File: src/rtl/cpu_pkg.sv
// cpu_pkg: shared defaults and ALU encodings for the simple-CPU datapath.
// Holds the default word width and register count, the 74181 function-select
// constants used by control, and the arithmetic/logic mode encoding.
package cpu_pkg;

  localparam int unsigned DEF_DATA_WIDTH = 16;
  localparam int unsigned DEF_NUM_REGS   = 8;

  // 74181 function selects (S3..S0). Arithmetic meanings apply with M=0,
  // logic meanings with M=1; some codes are shared between the two columns.
  localparam logic [3:0] ALU_PASS = 4'b0000;  // A + cin
  localparam logic [3:0] ALU_ADD  = 4'b1001;  // A + B + cin
  localparam logic [3:0] ALU_SUB  = 4'b0110;  // A - B - 1 + cin
  localparam logic [3:0] ALU_DBL  = 4'b1100;  // A + A + cin
  localparam logic [3:0] ALU_DEC  = 4'b0011;  // -1 + cin
  localparam logic [3:0] LOG_NOTA = 4'b0000;  // ~A
  localparam logic [3:0] LOG_XOR  = 4'b0110;  // A ^ B
  localparam logic [3:0] LOG_AND  = 4'b1011;  // A & B
  localparam logic [3:0] LOG_ONES = 4'b1100;  // all ones
  localparam logic [3:0] LOG_OR   = 4'b1110;  // A | B
  localparam logic [3:0] LOG_A    = 4'b1111;  // A

  // 74181 M input
  typedef enum logic {
    ARITH = 1'b0,
    LOGIC = 1'b1
  } alu_mode_e;

  // Per-slice lookahead terms, active-high, as consumed by 74182-style combining.
  typedef struct packed {
    logic p;
    logic g;
  } slice_pg_t;

  // Fold slice propagate/generate terms, LSB slice first, into one group term.
  function automatic slice_pg_t pg_combine(input slice_pg_t hi, input slice_pg_t lo);
    slice_pg_t r;
    r.p = hi.p & lo.p;
    r.g = hi.g | (hi.p & lo.g);
    return r;
  endfunction

endpackage

File: src/rtl/cpu_top_alu181_slice.sv
// alu181_slice: 4-bit 74181 equivalent with active-high data.
//   a, b   : operands
//   s      : function select S3..S0
//   m      : 0 = arithmetic, 1 = logic
//   cn_n   : carry in, active-low (74181 Cn)
//   f      : function output
//   cn4_n  : carry out, active-low (74181 Cn+4)
//   p_n    : slice propagate, active-low
//   g_n    : slice generate, active-low
//   aeqb   : high when F is all ones
module alu181_slice
  import cpu_pkg::*;
(
  input  logic [3:0] a,
  input  logic [3:0] b,
  input  logic [3:0] s,
  input  logic       m,
  input  logic       cn_n,
  output logic [3:0] f,
  output logic       cn4_n,
  output logic       p_n,
  output logic       g_n,
  output logic       aeqb
);

  logic [3:0] prop;  // per-bit propagate: A | B&S0 | ~B&S1
  logic [3:0] gen;   // per-bit generate:  A&B&S3 | A&~B&S2 (always implies prop)
  logic [3:0] half;
  logic [4:0] carry;

  // Each bit computes prop + gen + carry; gen implies prop, so the half-sum
  // is prop ^ gen. Logic mode uses the inverted half-sum with carries ignored.
  always_comb begin
    prop  = a | (b & {4{s[0]}}) | (~b & {4{s[1]}});
    gen   = (a & b & {4{s[3]}}) | (a & ~b & {4{s[2]}});
    half  = prop ^ gen;
    carry = '0;
    carry[0] = ~cn_n;
    for (int unsigned i = 0; i < 4; i++) begin
      carry[i+1] = gen[i] | (prop[i] & carry[i]);
    end
    f     = m ? ~half : (half ^ carry[3:0]);
    cn4_n = ~carry[4];
    p_n   = ~(&prop);
    g_n   = ~(gen[3]
            | (prop[3] & gen[2])
            | (prop[3] & prop[2] & gen[1])
            | (prop[3] & prop[2] & prop[1] & gen[0]));
    aeqb  = &f;
  end

endmodule

File: src/rtl/cpu_top.sv
// cpu_top: simple-CPU datapath. An NUM_REGS x DATA_WIDTH register file with
// two combinational read ports and one synchronous write port feeds a
// ripple-carry ALU built from 74181-style 4-bit slices.
//   clk, reset           : clock; synchronous active-low reset clears all registers
//   reg_write_*          : write strobe / address / data
//   reg_read_addr1/2     : read addresses; port 1 is always ALU operand A
//   alu_comm, alu_mode   : 74181 S3..S0 and M
//   alu_cin              : active-high carry in
//   b_source_sel         : 0 = B from read port 2, 1 = B from alu_b_imm
//   reg_read_data1/2     : read port data
//   alu_result, alu_cout : ALU F and active-high carry out
//   alu_nbo, alu_ngo     : active-low group propagate / generate
module cpu_top
  import cpu_pkg::*;
#(
  parameter int unsigned DATA_WIDTH = DEF_DATA_WIDTH,
  parameter int unsigned NUM_REGS   = DEF_NUM_REGS,
  parameter int unsigned ADDR_WIDTH = $clog2(NUM_REGS)
) (
  input  logic                  clk,
  input  logic                  reset,
  input  logic                  reg_write_enable,
  input  logic [ADDR_WIDTH-1:0] reg_write_addr,
  input  logic [DATA_WIDTH-1:0] reg_write_data,
  input  logic [ADDR_WIDTH-1:0] reg_read_addr1,
  input  logic [ADDR_WIDTH-1:0] reg_read_addr2,
  input  logic [3:0]            alu_comm,
  input  logic                  alu_mode,
  input  logic                  alu_cin,
  input  logic                  b_source_sel,
  input  logic [DATA_WIDTH-1:0] alu_b_imm,
  output logic [DATA_WIDTH-1:0] reg_read_data1,
  output logic [DATA_WIDTH-1:0] reg_read_data2,
  output logic [DATA_WIDTH-1:0] alu_result,
  output logic                  alu_cout,
  output logic                  alu_nbo,
  output logic                  alu_ngo
);

  localparam int unsigned NUM_SLICES = DATA_WIDTH / 4;

  // ---------------------------------------------------------------------------
  // Register file
  // ---------------------------------------------------------------------------
  logic [DATA_WIDTH-1:0] regs_q [NUM_REGS];
  logic [DATA_WIDTH-1:0] regs_d [NUM_REGS];

  // Address decode by equality against each index, so addresses at or above
  // NUM_REGS match nothing: writes drop and reads return zero.
  always_comb begin
    for (int unsigned i = 0; i < NUM_REGS; i++) begin
      regs_d[i] = regs_q[i];
      if (reg_write_enable && (reg_write_addr == ADDR_WIDTH'(i))) begin
        regs_d[i] = reg_write_data;
      end
    end
  end

  always_ff @(posedge clk) begin
    if (!reset) begin
      for (int unsigned i = 0; i < NUM_REGS; i++) begin
        regs_q[i] <= '0;
      end
    end else begin
      for (int unsigned i = 0; i < NUM_REGS; i++) begin
        regs_q[i] <= regs_d[i];
      end
    end
  end

  always_comb begin
    reg_read_data1 = '0;
    reg_read_data2 = '0;
    for (int unsigned i = 0; i < NUM_REGS; i++) begin
      if (reg_read_addr1 == ADDR_WIDTH'(i)) reg_read_data1 = regs_q[i];
      if (reg_read_addr2 == ADDR_WIDTH'(i)) reg_read_data2 = regs_q[i];
    end
  end

  // ---------------------------------------------------------------------------
  // ALU
  // ---------------------------------------------------------------------------
  logic [DATA_WIDTH-1:0] alu_a;
  logic [DATA_WIDTH-1:0] alu_b;
  logic [NUM_SLICES-1:0] slice_p_n;
  logic [NUM_SLICES-1:0] slice_g_n;
  logic [NUM_SLICES-1:0] slice_aeqb_unused;
  logic                  top_cn4_n;

  always_comb begin
    alu_a = reg_read_data1;
    alu_b = b_source_sel ? alu_b_imm : reg_read_data2;
  end

  // The ripple chain is carried through per-block signals rather than one
  // shared vector so that no net feeds back into itself.
  for (genvar gi = 0; gi < NUM_SLICES; gi++) begin : g_slice
    logic cn_in_n;
    logic cn_out_n;

    if (gi == 0) begin : g_first
      assign cn_in_n = ~alu_cin;
    end else begin : g_chain
      assign cn_in_n = g_slice[gi-1].cn_out_n;
    end

    alu181_slice u_slice (
      .a     (alu_a[gi*4 +: 4]),
      .b     (alu_b[gi*4 +: 4]),
      .s     (alu_comm),
      .m     (alu_mode),
      .cn_n  (cn_in_n),
      .f     (alu_result[gi*4 +: 4]),
      .cn4_n (cn_out_n),
      .p_n   (slice_p_n[gi]),
      .g_n   (slice_g_n[gi]),
      .aeqb  (slice_aeqb_unused[gi])
    );
  end

  assign top_cn4_n = g_slice[NUM_SLICES-1].cn_out_n;

  // 74182-style group terms across every slice; suppressed in logic mode.
  always_comb begin
    slice_pg_t grp;
    slice_pg_t cur;
    grp.p = 1'b1;
    grp.g = 1'b0;
    for (int unsigned i = 0; i < NUM_SLICES; i++) begin
      cur.p = ~slice_p_n[i];
      cur.g = ~slice_g_n[i];
      grp   = pg_combine(cur, grp);
    end
    if (alu_mode == LOGIC) begin
      alu_cout = 1'b0;
      alu_nbo  = 1'b1;
      alu_ngo  = 1'b1;
    end else begin
      alu_cout = ~top_cn4_n;
      alu_nbo  = ~grp.p;
      alu_ngo  = ~grp.g;
    end
  end

endmodule

File: config.mk
export PLATFORM = asap7
export DESIGN_NAME = cpu_top
export DESIGN_NICKNAME = d
export VERILOG_FILES = /design/src/rtl/cpu_pkg.sv /design/src/rtl/cpu_top_alu181_slice.sv /design/src/rtl/cpu_top.sv
export SDC_FILE = /design/constraint.sdc
export NUM_CORES = 1
export LEC_CHECK = 0
export ABC_AREA = 1
export BUFFER_PORTS_ARGS = -buffer_cell BUFx2_ASAP7_75t_R
export CAP_MARGIN = 20
export CORE_ASPECT_RATIO = 0.8
export CORE_MARGIN = 1.2
export CORE_UTILIZATION = 60
export CORNER = TC
export DETAILED_ROUTE_END_ITERATION = 8
export PLACE_DENSITY_LB_ADDON = 0.1
export SLEW_MARGIN = 20
export SYNTH_ARGS = -nofsm -noshare
export SYNTH_HDL_FRONTEND = slang
export SYNTH_SLANG_ARGS = --single-unit
File: constraint.sdc
# times in ps, capacitances in fF
create_clock -name clk -period 3620 [get_ports clk]
set_clock_uncertainty 15 [all_clocks]
set_input_delay 1086 -clock clk [delete_from_list [all_inputs] [get_ports clk]]
set_output_delay 1086 -clock clk [all_outputs]
set_load 5 [all_outputs]
==> results.md, run 1 <==
* Port bufs at 101
* Core area at 224 um^2
* Final Net Count at 1,331
* Syn_nets at 1,283
* M3 Routed Length at 1600 um
* TritonRoute pass-1 iters at 6
* Vias in the first global route at 9,535
* CP Buf/Inv Count at 4
* Most used DFF post-synth: DFFHQNx1
* Inserted Clock Buffers at 17
* Final hold violations at 0
* Max cap viols at 0
* Worst setup SP type: input pin
* Area Overhead vs Synth at 6.90%
* Total wire length at 3680 um
* CP max-delay cell: BUFx2
* Largest register FFs at 128
* DRT antenna net count at 0
* Post-CTS Setup Inserts at 0
* Pwr Density at 799 mW/mm^2
* Clock Latency Late Sink at 85 ps
* Synth warnings at 1
* Multi-input logic area at 84.8 um^2
* GPL Wtd Cong at 0.639
* Area share of the largest cell type after synthesis at 26.8%
* DRC Markers at 0
* First DRT Iteration DRCs at 317
* Root buf cell: BUFx4
* Die H at 16.0 um
* Wl on M2 at 1390 um
* Num rows at 49
* Max Clock Freq at 0.352 GHz
* Share of cells above drive strength 1 at 31.8%
* CP arrival at 1738 ps
* Worst Path Required at 2519 ps
* Critical path class: in -> out
* Starting Density at 62.0%
* Worst slew pin tran at 185 ps
* CTS sink count at 128
* Final instance area at 149 um^2
* Die width at 19.4 um
* Final setup viols at 0
* Crit path capture type: primary output
* Grt total ovfl at 0
* Top cells by area, synth: DFFHQNx1 (27%), NAND2x1 (15%), OA211x2 (12%), INVx1 (6.1%), NOR2x1 (4.5%)
* Fin crit period at 2839 ps
* Mapped cell area at 139 um^2
* Setup TNS Final at 0 ps
* Worst path top cell family by delay: compound AO/OA/AOI/OAI gates
* Routed wl M4 at 558 um
* Die ar. at 311 um^2
* Crit path largest cell delay at 58 ps
* First-pass GRT wire length at 5430 um
* Post-Syn Instances at 1,232
* Sequential fraction of the synthesis area at 26.8%
* CP Max Fanout at 20
* Outcome: complete, no violations
* Max_slew headroom at 42.1%
* ANT cells at 0
* Hold WC Path Type: reg -> reg
* Leading area contributor after synthesis: DFFHQNx1
* Final period util at 78.4%
* Drt wl/cell at 2.65 um
* Biggest regs: regs_q x128
* H-tree depth at 4
* Fill count at 1,287
* Clk pin slew, worst setup/hold paths at 14 ps
* Area post-placement at 143 um^2
* DR vias/cell at 8.19
* Seq cells post-synth at 128
* Vias at 11,400
* RSZ-0062 raised after global routing: no
* Largest net degree at the start of global routing at 129
* Ys async rst share at 0%
* FF+latch area at 37.3 um^2
* DP HPWL at 2730 um
* Ports at 102
* Syn avg cell area at 0.113 um^2
* Hold-fix buffers at CTS at 0
* CTS tree: done
* Total GRT Usage at 13.9%
* Most flops, register: regs_q
* CP most frequent cell: AOI21x1
* Deepest clock path buffer count at 2
* Worst vdd ir at 327 uV
* Pins Over Slew Limit at 0
* Lkg Pwr at 140 nW
* Post-CTS Resized at 0
* Synth unique cells at 47
==> cell type report <==
cell class	count	area share (%)
multi-input combinational	811	57.1
sequential	128	25.1
inverter	210	6.42
timing repair buffer	112	5.91
clock buffer	23	3.20
tap	98	1.92
clock inverter	7	0.363
==> synthesized netlist by cell type, drive strengths merged, types with 15 or more instances <==
cell type,n
NAND2,246
INV,210
OA211,145
DFFHQN,128
BUF,83
NOR2,81
AND2,50
AO21,39
OAI21,38
AND3,37
AOI21,35
OR3,19
NAND3,16
OA21,15
==> layer usage <==
| metal | part of all wire, % | track usage [%] | up-vias |
|---|---|---|---|
| M5 | 3.5 | 3.29 | 4 |
| M6 | 0.081 | 0 | 0 |
| M4 | 15 | 3.89 | 133 |
| M1 | - | - | 4178 |
| M7 | 0 | 0 | - |
| M3 | 43 | 24.9 | 1031 |
| M2 | 38 | 35.8 | 6033 |
==> tightest hold or removal path: cells and delay by family (launching register included) <==
kind	cells	cell delay [ps]
AO/OA/AOI/OAI	1	31
buffers and inverters	1	12
flip-flops	1	48
==> power by group <==
| part | internal [mW] | switching [mW] | total (mW) |
|---|---|---|---|
| clock network | 0.0280 | 0.0184 | 0.0464 |
| registers | 0.0441 | 0.00110 | 0.0452 |
| logic | 0.00989 | 0.0171 | 0.0271 |
| total | 0.0820 | 0.0366 | 0.119 |
==> path summary, 6_finish.rpt <==
| check | to | startpoint | slack, ps | cells after the start |
|---|---|---|---|---|
| worst max-delay path | alu_result[14] | reg_read_addr2[2] | 781 | 26 |
| worst min-delay path | regs_q[0][62] | regs_q[0][62] | 63 | 2 |
| worst max register to register | regs_q[0][0] | regs_q[0][0] | 3474 | 2 |
| worst min register to register | regs_q[0][62] | regs_q[0][62] | 63 | 2 |
==> per-stage QoR <==
stage / instances / total power [mW] / setup WS, ps / util, % / hold slack [ps]
floorplan: 1232 / 0.0686 / 932 / - / 60.6
global placement: 1357 / 0.0731 / 798 / 63.6 / 63.2
detailed placement: 1357 / 0.0732 / 787 / 63.6 / 63.1
CTS: 1387 / 0.118 / 787 / 66.0 / 63.6
global route: 1389 / 0.121 / 761 / 66.3 / 65.4
finish: 1389 / 0.119 / 781 / 66.3 / 63.4
==> cell families (layout without fill, tap and decap cells) <==
| logic type | count (synthesis) | after routing | synth area share, % |
|---|---|---|---|
| flip-flops | 128 | 128 | 26.8 |
| AO/OA/AOI/OAI | 315 | 315 | 26.3 |
| XOR/XNOR | 15 | 15 | 1.74 |
| AND/OR/NAND/NOR | 481 | 481 | 33.0 |
| buffers and inverters | 293 | 352 | 12.2 |
==> cell usage in the layout, fill, tap and decap left out, types with 10 or more instances in the layout <==
master,instances
AND2x2,49
AND3x1,33
AO21x1,39
AO221x1,10
AO32x1,14
AOI21x1,35
BUFx10,17
BUFx2,102
DFFHQNx1,128
INVx1,195
NAND2x1,235
NAND2x2,11
NAND3x1,14
NOR2x1,72
OA211x2,145
OA21x2,15
OAI21x1,38
OR3x1,18
OR5x1,11
XOR2x2,13
Note: power is estimated with default switching activity, not from simulation.
==> run 2, diff against run 1 <==
Settings changed: ABC_AREA 1 to 0.
Clock period 3620 ps to 2980 ps, I/O delays scaled along.
==> run 2 against run 1 <==
  * Largest power group unchanged
  * Largest cell class unchanged
  * Final cell count down 18%
  * Global-route usage down 0.64 points
  * Utilization up 0.13 points
  * Critical path depth down 11
  * Synthesized cell count down 20%
  * Via count down 12%
  * Synthesized area down 10%
  * First-iteration DRC count up 26%
==> results.md, run 2 <==
* Outcome: complete, no violations
* Worst setup SP type: input pin
* Hold WC Path Type: reg -> reg
* Synth unique cells at 43
* Critical path class: in -> out
* Final setup viols at 0
* Top cells by area, synth: DFFHQNx1 (30%), OA211x2 (14%), NAND2x1 (12%), OAI22x1 (9.4%), BUFx2 (4.3%)
* Total wire length at 3150 um
* Largest net degree at the start of global routing at 129
* DP HPWL at 2110 um
* Final hold violations at 0
* Lkg Pwr at 124 nW
* DRT antenna net count at 0
* Syn avg cell area at 0.127 um^2
* Area share of the largest cell type after synthesis at 29.8%
* Vias in the first global route at 8,571
* Die width at 18.5 um
* Uppermost layer routed: M5
* Most common cell after layout, fill and taps aside: NAND2x1
* Post-CTS Setup Inserts at 0
* Sequential fraction of the synthesis area at 29.8%
* Worst Path Required at 2071 ps
* Fill count at 1,101
* Setup TNS Final at 0 ps
* Routed wl M4 at 451 um
* Area Overhead vs Synth at 8.33%
* Leading area contributor after synthesis: DFFHQNx1
* CP max-delay cell: OR3x1
* First-pass GRT wire length at 4750 um
* Max Clock Freq at 0.420 GHz
* Pins Over Slew Limit at 0
* CP Buf/Inv Count at 3
* FF+latch area at 37.3 um^2
* Fin crit period at 2381 ps
* Grt total ovfl at 0
* Port bufs at 101
* Most used DFF post-synth: DFFHQNx1
* Die H at 15.3 um
* Slack of the critical path at 599 ps
* Post-CTS Resized at 0
* Largest register FFs at 128
* Num rows at 47
* Worst path top cell family by delay: simple AND/OR/NAND/NOR gates
* Clock Latency Late Sink at 82 ps
* Placed insts at 1,108
* Non-filler cells in the finished layout at 1,141
* Biggest regs: regs_q x128
* Syn_nets at 1,040
* Final Net Count at 1,086
* Most frequent cells after synthesis: NAND2x1 (175), OA211x2 (155), DFFHQNx1 (128)
* Commonest non-fill, non-tap cells in the layout: NAND2x1 (175), OA211x2 (155), DFFHQNx1 (128)
* Share of cells above drive strength 1 at 41.5%
* Synth warnings at 1
* DR vias/cell at 8.80
* CP arrival at 1472 ps
* Die ar. at 284 um^2
* ANT cells at 0
* Most flops, register: regs_q
* Core area at 204 um^2
* Post-Syn Instances at 989
* DRC Markers at 0
* Final period util at 79.9%
* First DRT Iteration DRCs at 401
* GPL Wtd Cong at 0.571
* Pwr Density at 1090 mW/mm^2
* Crit path capture type: primary output
* CP Max Fanout at 30
* Root buf cell: BUFx4
* Max_slew headroom at 30.9%
* Vias at 10,000
* Starting Density at 61.3%
* Mapped cell area at 125 um^2
* Hold-fix buffers at CTS at 0
* Wl on M2 at 1230 um
* Seq cells post-synth at 128
* Worst slew pin tran at 221 ps
* Total GRT Usage at 13.3%
* Drt wl/cell at 2.76 um
* Inserted Clock Buffers at 17
* RSZ-0062 raised after global routing: no
* Max cap viols at 0
* Core Util, Final at 66.4%
* Pre-CTS setup slack at 613 ps
* Cell with the most instances after synthesis: NAND2x1
* Ports at 102
* Clk pin slew, worst setup/hold paths at 14 ps
* CTS sink count at 128
* Crit-path cells: BUFx2 -> INVx1 -> OR3x1 -> OAI22x1 -> OR5x1 -> OA21x2 -> OR2x2 -> AO21x1 -> AND3x1 -> OR3x1 -> AO21x2 -> AO221x2 -> NAND3x1 -> AND4x2 -> BUFx2
* H-tree depth at 4
* Multi-input logic area at 78.5 um^2
* CTS tree: done
* Crit path largest cell delay at 73 ps
* Worst vdd ir at 415 uV
* Deepest clock path buffer count at 2
* TritonRoute pass-1 iters at 4
* Ys async rst share at 0%
* M3 Routed Length at 1390 um
run 2: cell types whose count changed after synthesis, sizes merged, moves of 19 or more:
| cell | delta |
|---|---|
| NOR2 | -51 |
| AND3 | -24 |
| INV | -157 |
| OAI22 | +78 |
| OR2 | +39 |
| NAND2 | -67 |
| AND2 | -19 |
| AOI21 | -31 |
run 2: path summary, 6_finish.rpt:
kind                           from  slack [ps]  cells after the start        endpoint
setup / recovery  reg_read_addr2[0]         599                     15  alu_result[14]
hold / removal        regs_q[1][32]          72                      2   regs_q[1][32]
setup reg to reg      regs_q[1][20]        2834                      2   regs_q[1][20]
hold reg to reg       regs_q[1][32]          72                      2   regs_q[1][32]
run 2: tightest hold or removal path: stages (launching register included):
cell and delay, ps:
DFFHQNx1 56, NAND2x1 11, OA211x2 32
run 2: area by class of cell:
class                   instances  share of cell area (%)
inverters                      53                    1.76
clock buffers                  27                    4.01
multi-input cells             723                    57.9
well taps                      94                    2.02
flip-flops and latches        128                    27.5
clock inverters                 4                   0.258
repair buffers                112                    6.48
run 2: logic make-up after synthesis:
group / synth area share, %
AOI/OAI and AO/OA: 34.1
xor gates and xnor gates: 1.95
DFF: 29.8
buffers and inverters: 7.42
and+or+nand+nor: 26.7
run 2: where the power goes:
part           internal [mW]  switching, mW
Clock                 0.0382         0.0213
Sequential            0.0537        0.00242
Combinational         0.0137         0.0183
run 2: routing by layer:
metal | vias up | global-route usage [%]
M7 | - | 0
M4 | 87 | 3.25
M3 | 824 | 23.9
M5 | 0 | 3.08
M6 | 0 | 0
M1 | 3680 | -
M2 | 5448 | 34.6
run 2: metrics by stage:
step | hold WS (ps) | instance area [um^2] | power, mW
4_1_cts | 71.5 | 135 | 0.147
2_1_floorplan | 68.8 | 125 | 0.0834
3_5_place_dp | 71.3 | 129 | 0.0892
3_3_place_gp | 71.5 | 129 | 0.0891
6_report | 71.5 | 136 | 0.148
5_1_grt | 74.4 | 136 | 0.151
